File: config.mk
export PLATFORM = ihp-sg13g2
export DESIGN_NAME = spi_peripheral_cfg
export DESIGN_NICKNAME = d
export VERILOG_FILES = /design/src/rtl/spi_peripheral_cfg.sv
export SDC_FILE = /design/constraint.sdc
export NUM_CORES = 1
export LEC_CHECK = 0
export BUFFER_PORTS_ARGS = -buffer_cell sg13g2_buf_4
export CAP_MARGIN = 20
export CORE_AREA = 20 20 139 154
export CTS_CLUSTER_SIZE = 4
export DETAILED_ROUTE_END_ITERATION = 8
export DIE_AREA = 0 0 159 174
export GPL_ROUTABILITY_DRIVEN = 0
export GPL_TIMING_DRIVEN = 0
export SYNTH_ARGS = -nofsm -noshare
export SYNTH_HDL_FRONTEND = slang
export SYNTH_SLANG_ARGS = --single-unit
File: constraint.sdc
create_clock -name clk -period 1.1 [get_ports clk]
set_input_delay 0.165 -clock clk [delete_from_list [all_inputs] [get_ports clk]]
set_output_delay 0.165 -clock clk [all_outputs]
set_load 0.01 [all_outputs]
File: src/rtl/spi_peripheral_cfg.sv
// Configurable SPI target: word width, CPOL/CPHA, bit order, valid/ready TX load
// and RX paths with overrun and frame-abort pulses. Everything runs in clk.
module spi_peripheral_cfg #(
    parameter int          DATA_W      = 8,
    parameter int          CPOL        = 0,
    parameter int          CPHA        = 0,
    parameter int          MSB_FIRST   = 1,
    parameter int          SYNC_STAGES = 2,
    parameter logic [31:0] TX_DEFAULT  = 32'hA5
) (
    input  logic              clk,
    input  logic              rst,
    input  logic              SCLK,
    input  logic              COPI,
    input  logic              CS,
    output logic              CIPO,
    output logic [DATA_W-1:0] rx_data,
    output logic              rx_valid,
    input  logic              rx_ready,
    input  logic [DATA_W-1:0] tx_data,
    input  logic              tx_valid,
    output logic              tx_ready,
    output logic              overrun,
    output logic              frame_abort,
    output logic              busy
);

    localparam logic                IDLE_LVL = (CPOL != 0);
    localparam bit                  PHA1     = (CPHA != 0);
    localparam bit                  MSB      = (MSB_FIRST != 0);
    localparam int                  CNT_W    = $clog2(DATA_W + 1);
    localparam logic [CNT_W-1:0]    LAST_BIT = CNT_W'(DATA_W - 1);
    localparam logic [DATA_W-1:0]   TX_DEF   = TX_DEFAULT[DATA_W-1:0];

    typedef enum logic [1:0] {IDLE, LOAD, XFER} state_t;

    state_t                 state, state_next;
    logic [SYNC_STAGES-1:0] sclk_sync, copi_sync, cs_sync;
    logic                   sclk_s, copi_s, cs_s, sclk_d;
    logic                   lead_q, trail_q;
    logic                   sample_edge, shift_edge;
    logic [CNT_W-1:0]       bit_cnt;
    logic [DATA_W-1:0]      tx_shreg, rx_shreg, rx_next, tx_word;
    logic                   cipo_q;
    logic                   load_tx, word_done, abort;

    function automatic logic head_bit(input logic [DATA_W-1:0] w);
        return MSB ? w[DATA_W-1] : w[0];
    endfunction

    function automatic logic [DATA_W-1:0] advance(input logic [DATA_W-1:0] w);
        return MSB ? {w[DATA_W-2:0], 1'b0} : {1'b0, w[DATA_W-1:1]};
    endfunction

    assign sclk_s = sclk_sync[SYNC_STAGES-1];
    assign copi_s = copi_sync[SYNC_STAGES-1];
    assign cs_s   = cs_sync[SYNC_STAGES-1];

    // Edge pulses are registered so the whole pin-to-rx_valid path is SYNC_STAGES+2.
    always_ff @(posedge clk) begin
        if (!rst) begin
            sclk_sync <= {SYNC_STAGES{IDLE_LVL}};
            copi_sync <= '0;
            cs_sync   <= '1;
            sclk_d    <= IDLE_LVL;
            lead_q    <= 1'b0;
            trail_q   <= 1'b0;
        end else begin
            // NOTE: non-blocking assignments make every flop sample the pre-edge
            // value, which is what turns this chain into a real synchroniser.
            sclk_sync <= {sclk_sync[SYNC_STAGES-2:0], SCLK};
            copi_sync <= {copi_sync[SYNC_STAGES-2:0], COPI};
            cs_sync   <= {cs_sync[SYNC_STAGES-2:0], CS};
            sclk_d    <= sclk_s;
            lead_q    <= (sclk_s != IDLE_LVL) && (sclk_d == IDLE_LVL);
            trail_q   <= (sclk_s == IDLE_LVL) && (sclk_d != IDLE_LVL);
        end
    end

    assign sample_edge = PHA1 ? trail_q : lead_q;
    assign shift_edge  = PHA1 ? lead_q : trail_q;

    assign rx_next  = MSB ? {rx_shreg[DATA_W-2:0], copi_s} : {copi_s, rx_shreg[DATA_W-1:1]};
    assign tx_word  = tx_valid ? tx_data : TX_DEF;
    assign tx_ready = load_tx && tx_valid && rst;
    assign busy     = ~cs_s;
    assign CIPO     = cipo_q;

    always_ff @(posedge clk) begin
        if (!rst) state <= IDLE;
        else      state <= state_next;
    end

    always_comb begin
        // NOTE: every output of this block gets a default first, so no path
        // through the case statement can leave one unassigned and infer a latch.
        state_next = state;
        load_tx    = 1'b0;
        word_done  = 1'b0;
        abort      = 1'b0;
        case (state)
            IDLE: begin
                if (!cs_s) begin
                    load_tx    = 1'b1;
                    state_next = LOAD;
                end
            end
            LOAD: state_next = cs_s ? IDLE : XFER;
            XFER: begin
                if (cs_s) begin
                    state_next = IDLE;
                    abort      = (bit_cnt != '0);
                end else if (sample_edge && bit_cnt == LAST_BIT) begin
                    word_done = 1'b1;
                    load_tx   = 1'b1;
                end
            end
            default: state_next = IDLE;
        endcase
    end

    always_ff @(posedge clk) begin
        if (!rst) begin
            // NOTE: the shift registers are reset along with the control state;
            // they are only a few flops and this keeps post-reset waveforms free of X.
            bit_cnt     <= '0;
            tx_shreg    <= '0;
            rx_shreg    <= '0;
            cipo_q      <= 1'b0;
            rx_data     <= '0;
            rx_valid    <= 1'b0;
            overrun     <= 1'b0;
            frame_abort <= 1'b0;
        end else begin
            overrun     <= 1'b0;
            frame_abort <= 1'b0;
            if (rx_valid && rx_ready) rx_valid <= 1'b0;

            case (state)
                IDLE: begin
                    cipo_q  <= 1'b0;
                    bit_cnt <= '0;
                    if (load_tx) tx_shreg <= tx_word;
                end
                LOAD: begin
                    if (cs_s) begin
                        cipo_q <= 1'b0;
                    end else if (!PHA1) begin
                        cipo_q   <= head_bit(tx_shreg);
                        tx_shreg <= advance(tx_shreg);
                    end
                end
                XFER: begin
                    if (cs_s) begin
                        cipo_q      <= 1'b0;
                        bit_cnt     <= '0;
                        frame_abort <= abort;
                    end else if (sample_edge) begin
                        rx_shreg <= rx_next;
                        if (word_done) begin
                            bit_cnt <= '0;
                            if (!rx_valid || rx_ready) begin
                                rx_data  <= rx_next;
                                rx_valid <= 1'b1;
                            end else begin
                                overrun <= 1'b1;
                            end
                            // Mode with CPHA=0 needs the new first bit on the line
                            // before the next leading edge.
                            if (!PHA1) begin
                                cipo_q   <= head_bit(tx_word);
                                tx_shreg <= advance(tx_word);
                            end else begin
                                tx_shreg <= tx_word;
                            end
                        end else begin
                            bit_cnt <= bit_cnt + 1'b1;
                        end
                    end else if (shift_edge && (PHA1 || bit_cnt != '0)) begin
                        cipo_q   <= head_bit(tx_shreg);
                        tx_shreg <= advance(tx_shreg);
                    end
                end
                default: begin
                    cipo_q  <= 1'b0;
                    bit_cnt <= '0;
                end
            endcase
        end
    end

endmodule

==> flow_metrics.env, run 1 <==
export IMPL_timing_rr_end="tx_shreg[4]"
export IMPL_swShare_pct=15.6
export IMPL_final_common_cell="tiehi"
export IMPL_syn_inst=226
export IMPL_yosysTopAreaCell="dfrbpq_1"
export IMPL_avgRoutedWirePerCell_um=23.0
export IMPL_die_x_um=159
export IMPL_core_area_um2=15200
export IMPL_cp_max_fo=8
export IMPL_cp_num_buf_inv=4
export IMPL_p_seq_share_pct=71.4
export IMPL_ant_nets=0
export IMPL_syn_area_um2=3800
export IMPL_grt_max_degree=9
export IMPL_ys_warn_count=1
export IMPL_r2r_slack_ps=-40
export IMPL_finalSetupViolations=12
export IMPL_dp_hpwl_um=5740
export IMPL_tightest_slew_ps=288
export IMPL_fanout_violations=0
export IMPL_clkLatencyLatePin_ps=230
export IMPL_pwr_share_comb_pct=5.5
export IMPL_drt_wl_total_um=7710
export IMPL_outcome="complete, but fails checks"
export IMPL_setup_slack_ps=-35.2
export IMPL_synth_area_leaders="dfrbpq_1 (54%), a21oi_1 (6.9%), mux2_1 (5.3%), nand2_1 (4.2%), nor2_1 (3.6%)"
export IMPL_r2r_cells=8
export IMPL_num_rows=34
export IMPL_netlist_area_leader_share_pct=54.1
export IMPL_cts_buffers=9
export IMPL_via_per_inst=5.51
export IMPL_post_route_period_util_pct=103
export IMPL_nets=347
export IMPL_vias=1853
export IMPL_cts_sinks=42
export IMPL_place_inst=307
export IMPL_peakVddDrop_mv=7.86
export IMPL_drive_above_1_share_pct=23.8
export IMPL_placed_area_um2=4580
export IMPL_place_ws_ps=-371
export IMPL_io_buffers=27
export IMPL_die_h_um=174
export IMPL_initial_utilization_pct=24.9
export IMPL_grt_pass1_wl_um=12000
export IMPL_worstPathArrival_ps=1250
export IMPL_slew_violations=0
export IMPL_crit_start="lead_q"
export IMPL_period_minus_slack_ps=1140
export IMPL_cap_violations=0
export IMPL_cts_max_path_buffers=2
export IMPL_cp_top_family="buffers and inverters"
export IMPL_p_int_w=0.00248
export IMPL_hold_viol_final=0
export IMPL_initialDrtViolationCount=101
export IMPL_regToRegStartpoint="lead_q"
export IMPL_hold_ws_ps=82.2
export IMPL_htreeDepth=3
export IMPL_final_cells=336
export IMPL_start_kind="flop"
export IMPL_critPathMaxStageDelay_ps=220
export IMPL_p_switching_w=0.000459
export IMPL_avgSynthCellArea_um2=16.8
export IMPL_rsz0062_at_grt="yes"
export IMPL_skew_ps=6.11
export IMPL_p_per_area_nw_per_um2=580
export IMPL_cts_root_buf="buf_4"
export IMPL_final_cell_area_um2=5070
export IMPL_violations="negative setup slack"
export IMPL_overflow=0
export IMPL_yosysSeqAreaShare_pct=54.1
export IMPL_hold_class="input port to flop"
export IMPL_synthDistinctLibCells=27
export IMPL_first_global_vias=1905
export IMPL_cts_tree="built"
export IMPL_grt_antenna_before_repair=0
export IMPL_p_leak_nw=656
export IMPL_ctsHoldBuffers=0
export IMPL_die_area_um2=27700
export IMPL_syn_to_final_growth_pct=33.3
export IMPL_slew_headroom_pct=88.5
export IMPL_critical_path_class="flop to flop"
export IMPL_firstDrtPassIters=4
export IMPL_pwr_share_clk_pct=23.1
export IMPL_drc=0
export IMPL_cpMaxStageDelayCell="a221oi_1"
export IMPL_path_cells="buf_2, buf_8, buf_2, buf_4, nand3_1, nand3_1, a221oi_1, nor3_2"
export IMPL_ys_ff_latch=42
export IMPL_diodes=0
export IMPL_fmax_ghz=0.881
export IMPL_ioPinCount=29
export IMPL_endpoint="tx_shreg[4]"
export IMPL_final_cell_mix="tiehi (42), buf_4 (38), dfrbpq_1 (35)"
export IMPL_path_depth=8
export IMPL_crit_required_ps=1210
export IMPL_tap_cells=0
export IMPL_clk_pin_slew_ps=50
export IMPL_track_usage_pct=3.83
export IMPL_crit_path_end_kind="flop"
==> per-layer routing <==
| metal | vias to the layer above | share of wire (%) | routed length (um) | GRT usage, % |
|---|---|---|---|---|
| Metal3 | 53 | 44 | 3400 | 6.23 |
| Metal2 | 810 | 53 | 4070 | 9.45 |
| Metal1 | 987 | - | - | - |
| Metal5 | - | 0.078 | 6 | 0 |
| Metal4 | 3 | 3.0 | 234 | 0 |
==> synthesized netlist by cell type (all sizes together) <==
library cell and instances:
dfrbpq 42, a21oi 29, nand2 23, nor2 19, and2 14, buf 13, mux2 11, o21ai 11
nand2b 10, inv 7, nor3 7, nand3 6, nor2b 6, a22oi 5, nand3b 5, nand4 4
nor4 4, a21o 3, and3 3, a221oi 1, and4 1, or3 1, tiehi 1
==> state kept, by name (all words and copies together), names as in the netlist <==
register / cells
rx_valid: 1
bit_cnt: 4
rx_data: 8
copi_sync: 2
CIPO: 1
overrun: 1
tx_shreg: 8
rx_shreg: 7
sclk_sync: 2
frame_abort: 1
lead_q: 1
state: 2
shift_edge: 1
cs_sync: 2
sclk_d: 1
==> cell type report <==
type                    count  area, um2
multi-input cells         163       1690
flip-flops and latches     42       2070
clock buffers               9        131
clock inverters             6       32.7
inverters                   7       38.1
tie cells                  42        305
repair buffers             55        697
plain buffers              12       99.8
fillers                  1018      10200
==> power groups by stage <==
stage | Clock, W | Sequential [W] | Combinational (W)
2_1_floorplan | 0 | 0.00212 | 0.0000859
3_3_place_gp | 0 | 0.00212 | 0.000134
3_5_place_dp | 0 | 0.00212 | 0.000144
4_1_cts | 0.000698 | 0.00210 | 0.000158
5_1_grt | 0.000750 | 0.00210 | 0.000179
6_report | 0.000678 | 0.00210 | 0.000163
==> worst min-delay path by stage <==
stage / from / endpoint / slack [ps] / cells past startpoint
floorplan: sclk_sync[1] / shift_edge / 230 / 1
global placement: sclk_sync[1] / shift_edge / 230 / 1
detailed placement: sclk_sync[1] / shift_edge / 240 / 1
CTS: SCLK / sclk_sync[0] / 70 / 2
global route: SCLK / sclk_sync[0] / 60 / 2
finish: SCLK / sclk_sync[0] / 80 / 2
==> stage by stage <==
stage	TNS, ps	power, W	util, %
2_1_floorplan	0	0.00220	-
3_3_place_gp	-2480	0.00225	29.5
3_5_place_dp	-6850	0.00227	30.1
4_1_cts	-771	0.00295	33.1
5_1_grt	-1920	0.00303	33.2
6_report	-285	0.00294	33.2
==> timing repair <==
item | CTS | global route
resized for setup | 35 | 12
pin swaps | 10 | 3
setup buffers | 16 | 0
hold endpoints to repair | 0 | 0
setup endpoints to repair | 29 | 29
==> cell families (layout without fill, tap and decap cells) <==
logic type             count (synthesis)  in the layout  synth area share (%)
other                                  1             42                 0.191
flip-flops                            42             42                  54.1
multiplexers                          11             11                  5.25
buffers and inverters                 20             89                  3.72
AO/OA/AOI/OAI                         49             49                  12.4
AND/OR/NAND/NOR                      103            103                  24.3
Note: power is estimated with default switching activity, not from simulation.
==> run 2: changes to the inputs <==
--- a/config.mk
+++ b/config.mk
@@ -6,13 +6,14 @@
 export NUM_CORES = 1
 export LEC_CHECK = 0
 export BUFFER_PORTS_ARGS = -buffer_cell sg13g2_buf_4
-export CAP_MARGIN = 20
+export CAP_MARGIN = 30
 export CORE_AREA = 20 20 139 154
 export CTS_CLUSTER_SIZE = 4
 export DETAILED_ROUTE_END_ITERATION = 8
 export DIE_AREA = 0 0 159 174
 export GPL_ROUTABILITY_DRIVEN = 0
 export GPL_TIMING_DRIVEN = 0
+export RECOVER_POWER = 25
 export SYNTH_ARGS = -nofsm -noshare
 export SYNTH_HDL_FRONTEND = slang
 export SYNTH_SLANG_ARGS = --single-unit
==> constraint.sdc (replaced) <==
create_clock -name clk -period 1.39 [get_ports clk]
set_input_delay 0.2085 -clock clk [delete_from_list [all_inputs] [get_ports clk]]
set_output_delay 0.2085 -clock clk [all_outputs]
set_load 0.01 [all_outputs]
==> run 2 against run 1 <==
Against the previous run: worst setup slack better by 140 ps; sequential power down 21%; critical path type unchanged; die area unchanged; clock skew about the same; clock-buffer cell count unchanged; the run now ends clean; critical endpoint is now tx_shreg[6]; final cell count down 3.0%; sequential cell count unchanged; sequential share of layout area up 1.9 points; combinational power down 28%.
==> flow_metrics.env, run 2 (synthesized netlist as in run 1, its figures left out) <==
export IMPL_crit_start="state[0]"
export IMPL_firstDrtPassIters=4
export IMPL_avgRoutedWirePerCell_um=22.5
export IMPL_critical_path_class="flop to flop"
export IMPL_diodes=0
export IMPL_grt_antenna_before_repair=0
export IMPL_hold_class="input port to flop"
export IMPL_cts_max_path_buffers=2
export IMPL_final_cells=326
export IMPL_fmax_ghz=0.777
export IMPL_p_per_area_nw_per_um2=480
export IMPL_regToRegStartpoint="state[0]"
export IMPL_period_minus_slack_ps=1290
export IMPL_finalPower_w=0.00231
export IMPL_cts_tree="built"
export IMPL_peakVddDrop_mv=3.70
export IMPL_clkLatencyLatePin_ps=230
export IMPL_crit_required_ps=1510
export IMPL_skew_ps=6.16
export IMPL_ant_nets=0
export IMPL_die_x_um=159
export IMPL_p_leak_nw=662
export IMPL_vias=1782
export IMPL_finalSetupViolations=0
export IMPL_grt_max_degree=9
export IMPL_r2r_slack_ps=100
export IMPL_cts_root_buf="buf_4"
export IMPL_place_inst=307
export IMPL_final_cell_mix="dfrbpq_1 (42), tiehi (42), buf_4 (36)"
export IMPL_dp_hpwl_um=5740
export IMPL_grt_pass1_wl_um=11500
export IMPL_core_area_um2=15200
export IMPL_htreeDepth=3
export IMPL_drt_wl_total_um=7350
export IMPL_worstPathArrival_ps=1410
export IMPL_cts_buffers=9
export IMPL_overflow=0
export IMPL_nets=337
export IMPL_reg_top3="rx_data x8, tx_shreg x8, rx_shreg x7"
export IMPL_min_from="SCLK"
export IMPL_drive_above_1_share_pct=14.4
export IMPL_tap_cells=0
export IMPL_initialDrtViolationCount=109
export IMPL_ioPinCount=29
export IMPL_cap_violations=0
export IMPL_drc=0
export IMPL_initial_utilization_pct=24.9
export IMPL_die_area_um2=27700
export IMPL_cp_max_fo=8
export IMPL_syn_to_final_growth_pct=26.7
export IMPL_first_global_vias=1823
export IMPL_slew_violations=0
export IMPL_clk_pin_slew_ps=50
export IMPL_crit_path_end_kind="flop"
export IMPL_fanout_violations=0
export IMPL_slew_headroom_pct=88.0
export IMPL_post_route_period_util_pct=92.6
export IMPL_track_usage_pct=3.67
export IMPL_cts_sinks=42
export IMPL_via_per_inst=5.47
export IMPL_num_rows=34
export IMPL_rsz0062_at_grt="no"
export IMPL_hold_viol_final=0
export IMPL_io_buffers=27
export IMPL_tightest_slew_ps=300
export IMPL_outcome="finished clean"
export IMPL_start_kind="flop"
export IMPL_die_h_um=174
run 2: layer usage:
metal / wire, um / GRT usage (%)
Metal3: 3330 / 6.18
Metal4: 93 / 0
Metal5: 0 / 0
Metal2: 3930 / 8.78
run 2: layout make-up:
class,count,area [um2]
fillers,1044,10400
flip-flops and latches,42,2060
multi-input cells,163,1630
repair buffers,44,519
tie cells,42,305
clock buffers,9,131
plain buffers,13,103
inverters,7,38.1
clock inverters,6,32.7
run 2: metrics by stage:
stage | worst slack, ps | setup TNS, ps | instance area, um2 | hold slack (ps) | util (%)
floorplan | 338 | 0 | 4100 | 228 | -
detailed placement | -80.6 | -329 | 4580 | 241 | 30.1
finish | 102 | 0 | 4820 | 128 | 31.6
CTS | 7.36 | 0 | 4770 | 118 | 31.3
global route | 12.6 | 0 | 4820 | 102 | 31.6
global placement | 88.0 | 0 | 4490 | 234 | 29.5
run 2: path summary, 6_finish.rpt:
kind / endpoint / depth (start not counted)
max: tx_shreg[6] / 9
min: sclk_sync[0] / 2
max reg2reg: tx_shreg[6] / 9
min reg2reg: shift_edge / 1
run 2: critical path, cell delays in order (launching register included):
cell and delay, ps:
dfrbpq_1 200, nand2b_1 90, buf_4 80, buf_4 100, nor4_2 190, or3_1 140
buf_2 90, buf_4 120, nand3_1 80, and3_1 100
run 2: power by group:
part / internal [W] / total, W / switching (W)
combinational: 0.0000525 / 0.000118 / 0.0000658
sequential: 0.00165 / 0.00166 / 0.00000821
clock: 0.000251 / 0.000536 / 0.000285
total: 0.00195 / 0.00231 / 0.000359
run 2: timing repair:
item / in CTS / in global routing
endpoints found under the setup margin: 15 / 22
hold buffers: 0 / 0
resized for setup: 3 / 9
setup buffers: 1 / 3
pin swaps: 1 / 2
==> run 3: changes to the inputs <==
--- a/config.mk
+++ b/config.mk
@@ -14,6 +14,7 @@
 export GPL_ROUTABILITY_DRIVEN = 0
 export GPL_TIMING_DRIVEN = 0
 export RECOVER_POWER = 25
+export REMOVE_ABC_BUFFERS = 1
 export SYNTH_ARGS = -nofsm -noshare
 export SYNTH_HDL_FRONTEND = slang
 export SYNTH_SLANG_ARGS = --single-unit
==> run 3 against run 2 <==
Against the previous run: hold slack worse by 4.5 ps; non-clock buffer count down 4; routed wire length down 0.93%; global-route usage up 0.088 points; via count down 0.45%; design area up 0.45%; sequential share of layout area down 0.15 points; die area unchanged; fmax down 0.97%; combinational power about the same; register-to-register slack about the same; critical endpoint is now tx_ready.
==> flow_metrics.env, run 3 (synthesized netlist as in run 1, its figures left out) <==
export IMPL_outcome="finished clean"
export IMPL_cp_max_fo=8
export IMPL_period_minus_slack_ps=1300
export IMPL_tap_cells=0
export IMPL_path_cells="buf_8, nand2b_2, nor2_2, buf_8, nand2_2, a21oi_2, buf_4"
export IMPL_grt_max_degree=9
export IMPL_reg_top3="rx_data x8, tx_shreg x8, rx_shreg x7"
export IMPL_overflow=0
export IMPL_cts_tree="built"
export IMPL_hold_ws_ps=124
export IMPL_worstPathArrival_ps=1090
export IMPL_p_switching_w=0.000356
export IMPL_initialDrtViolationCount=116
export IMPL_crit_required_ps=1180
export IMPL_n_fill_cell=1024
export IMPL_slew_violations=0
export IMPL_fanout_violations=0
export IMPL_crit_path_end_kind="primary output"
export IMPL_slew_headroom_pct=86.4
export IMPL_placed_area_um2=4540
export IMPL_rsz0062_at_grt="yes"
export IMPL_whs_path_depth=2
export IMPL_p_per_area_nw_per_um2=478
export IMPL_first_global_vias=1822
export IMPL_swShare_pct=15.4
export IMPL_vias=1774
export IMPL_r2r_slack_ps=90
export IMPL_critPathMaxStageDelay_ps=200
export IMPL_drive_above_1_share_pct=14.6
export IMPL_pwr_share_comb_pct=5.1
export IMPL_timing_rr_end="tx_shreg[3]"
export IMPL_nets=333
export IMPL_grt_pass1_wl_um=11600
export IMPL_wl_metal2_um=3810
export IMPL_clkLatencyLatePin_ps=230
export IMPL_p_int_w=0.00195
export IMPL_die_area_um2=27700
export IMPL_num_rows=34
export IMPL_fmax_ghz=0.769
export IMPL_worstHoldEndpoint="sclk_sync[0]"
export IMPL_p_seq_share_pct=71.8
export IMPL_hold_class="input port to flop"
export IMPL_ctsHoldBuffers=0
export IMPL_regToRegStartpoint="state[0]"
export IMPL_initial_utilization_pct=24.9
export IMPL_start_kind="flop"
export IMPL_topRoutingLayerUsed="Metal4"
export IMPL_dp_hpwl_um=5430
export IMPL_path_common_cell="buf_8"
export IMPL_final_cell_area_um2=4840
export IMPL_tightest_slew_ps=340
export IMPL_final_cell_mix="tiehi (42), dfrbpq_1 (41), buf_4 (34)"
export IMPL_drt_wl_total_um=7280
export IMPL_io_buffers=28
export IMPL_pwr_share_clk_pct=23.1
export IMPL_peakVddDrop_mv=3.69
export IMPL_syn_to_final_growth_pct=27.3
export IMPL_cts_max_path_buffers=2
export IMPL_die_h_um=174
export IMPL_ant_nets=0
export IMPL_setup_slack_ps=89.8
export IMPL_post_route_period_util_pct=93.5
export IMPL_final_common_cell="tiehi"
export IMPL_p_leak_nw=668
export IMPL_cts_root_buf="buf_4"
export IMPL_cpMaxStageDelayCell="dfrbpq_1"
export IMPL_finalPower_w=0.00231
export IMPL_grt_antenna_before_repair=0
export IMPL_skew_ps=5.18
export IMPL_place_ws_ps=-243
export IMPL_cts_buffers=9
export IMPL_metal3_length_um=3260
export IMPL_critical_path_class="flop to primary output"
export IMPL_hold_viol_final=0
export IMPL_finalSetupViolations=0
export IMPL_htreeDepth=3
export IMPL_clk_pin_slew_ps=40
export IMPL_cap_violations=0
export IMPL_min_from="SCLK"
export IMPL_r2r_cells=8
export IMPL_cts_sinks=42
export IMPL_wl_metal4_um=214
export IMPL_core_area_um2=15200
export IMPL_avgRoutedWirePerCell_um=22.6
export IMPL_die_x_um=159
export IMPL_drc=0
export IMPL_diodes=0
export IMPL_via_per_inst=5.51
export IMPL_ioPinCount=29
export IMPL_firstDrtPassIters=4
export IMPL_track_usage_pct=3.76
run 3: changes by cell type in the layout (fill, tap and decap cells not counted), moves of 2 or more:
cell | before | now
buf_1 | 26 | 20
dlygate4sd2_1 | 1 | 3
buf_4 | 36 | 34
buf_2 | 3 | 1
buf_8 | 0 | 4
run 3: worst max-delay path by stage:
| stage | start | end | slack [ps] | depth (start not counted) |
|---|---|---|---|---|
| after floorplan | state[1] | tx_ready | 10 | 4 |
| after global placement | state[1] | tx_ready | -500 | 5 |
| after detailed placement | lead_q | tx_ready | -240 | 8 |
| after CTS | lead_q | tx_ready | -10 | 7 |
| after global routing | bit_cnt[0] | tx_shreg[0] | 0.3 | 5 |
| final | state[0] | tx_ready | 90 | 7 |
run 3: per-stage QoR:
stage	std cells	setup TNS, ps	utilization, %
after floorplan	254	0	-
after global placement	282	-6650	28.9
after detailed placement	301	-2920	29.8
after CTS	319	-16.3	31.4
after global routing	322	0	31.7
final	322	0	31.7
run 3: area by class of cell:
type / count / area [um2] / share of cell area (%)
clock buffers: 9 / 131 / 2.70
clock inverters: 6 / 32.7 / 0.675
flip-flops and latches: 42 / 2060 / 42.6
inverters: 7 / 38.1 / 0.788
repair buffers: 53 / 655 / 13.5
tie cells: 42 / 305 / 6.30
multi-input cells: 163 / 1620 / 33.4
run 3: power by group through the flow:
stage	combinational, W	clock (W)	sequential (W)
after floorplan	0.0000565	0	0.00168
after global placement	0.0000994	0	0.00168
after detailed placement	0.000114	0	0.00168
final	0.000119	0.000534	0.00166
after global routing	0.000133	0.000616	0.00166
after CTS	0.000115	0.000559	0.00166
run 3: critical path, delay by kind of cell, from the launching register on:
family | cells | cell delay, ps
compound gates | 1 | 80
buf+inv | 3 | 300
flops | 1 | 200
simple gates | 3 | 280
run 3: timing repair:
action	in CTS	in global routing
pin swaps	3	2
resized for setup	11	8
setup endpoints to repair	25	25
setup buffers	4	4
endpoints found under the hold margin	0	0
run 3: layer usage:
metal	GRT usage [%]	vias up
Metal1	-	959
Metal2	9.47	783
Metal3	5.97	32
Metal4	0	0
Metal5	0	-
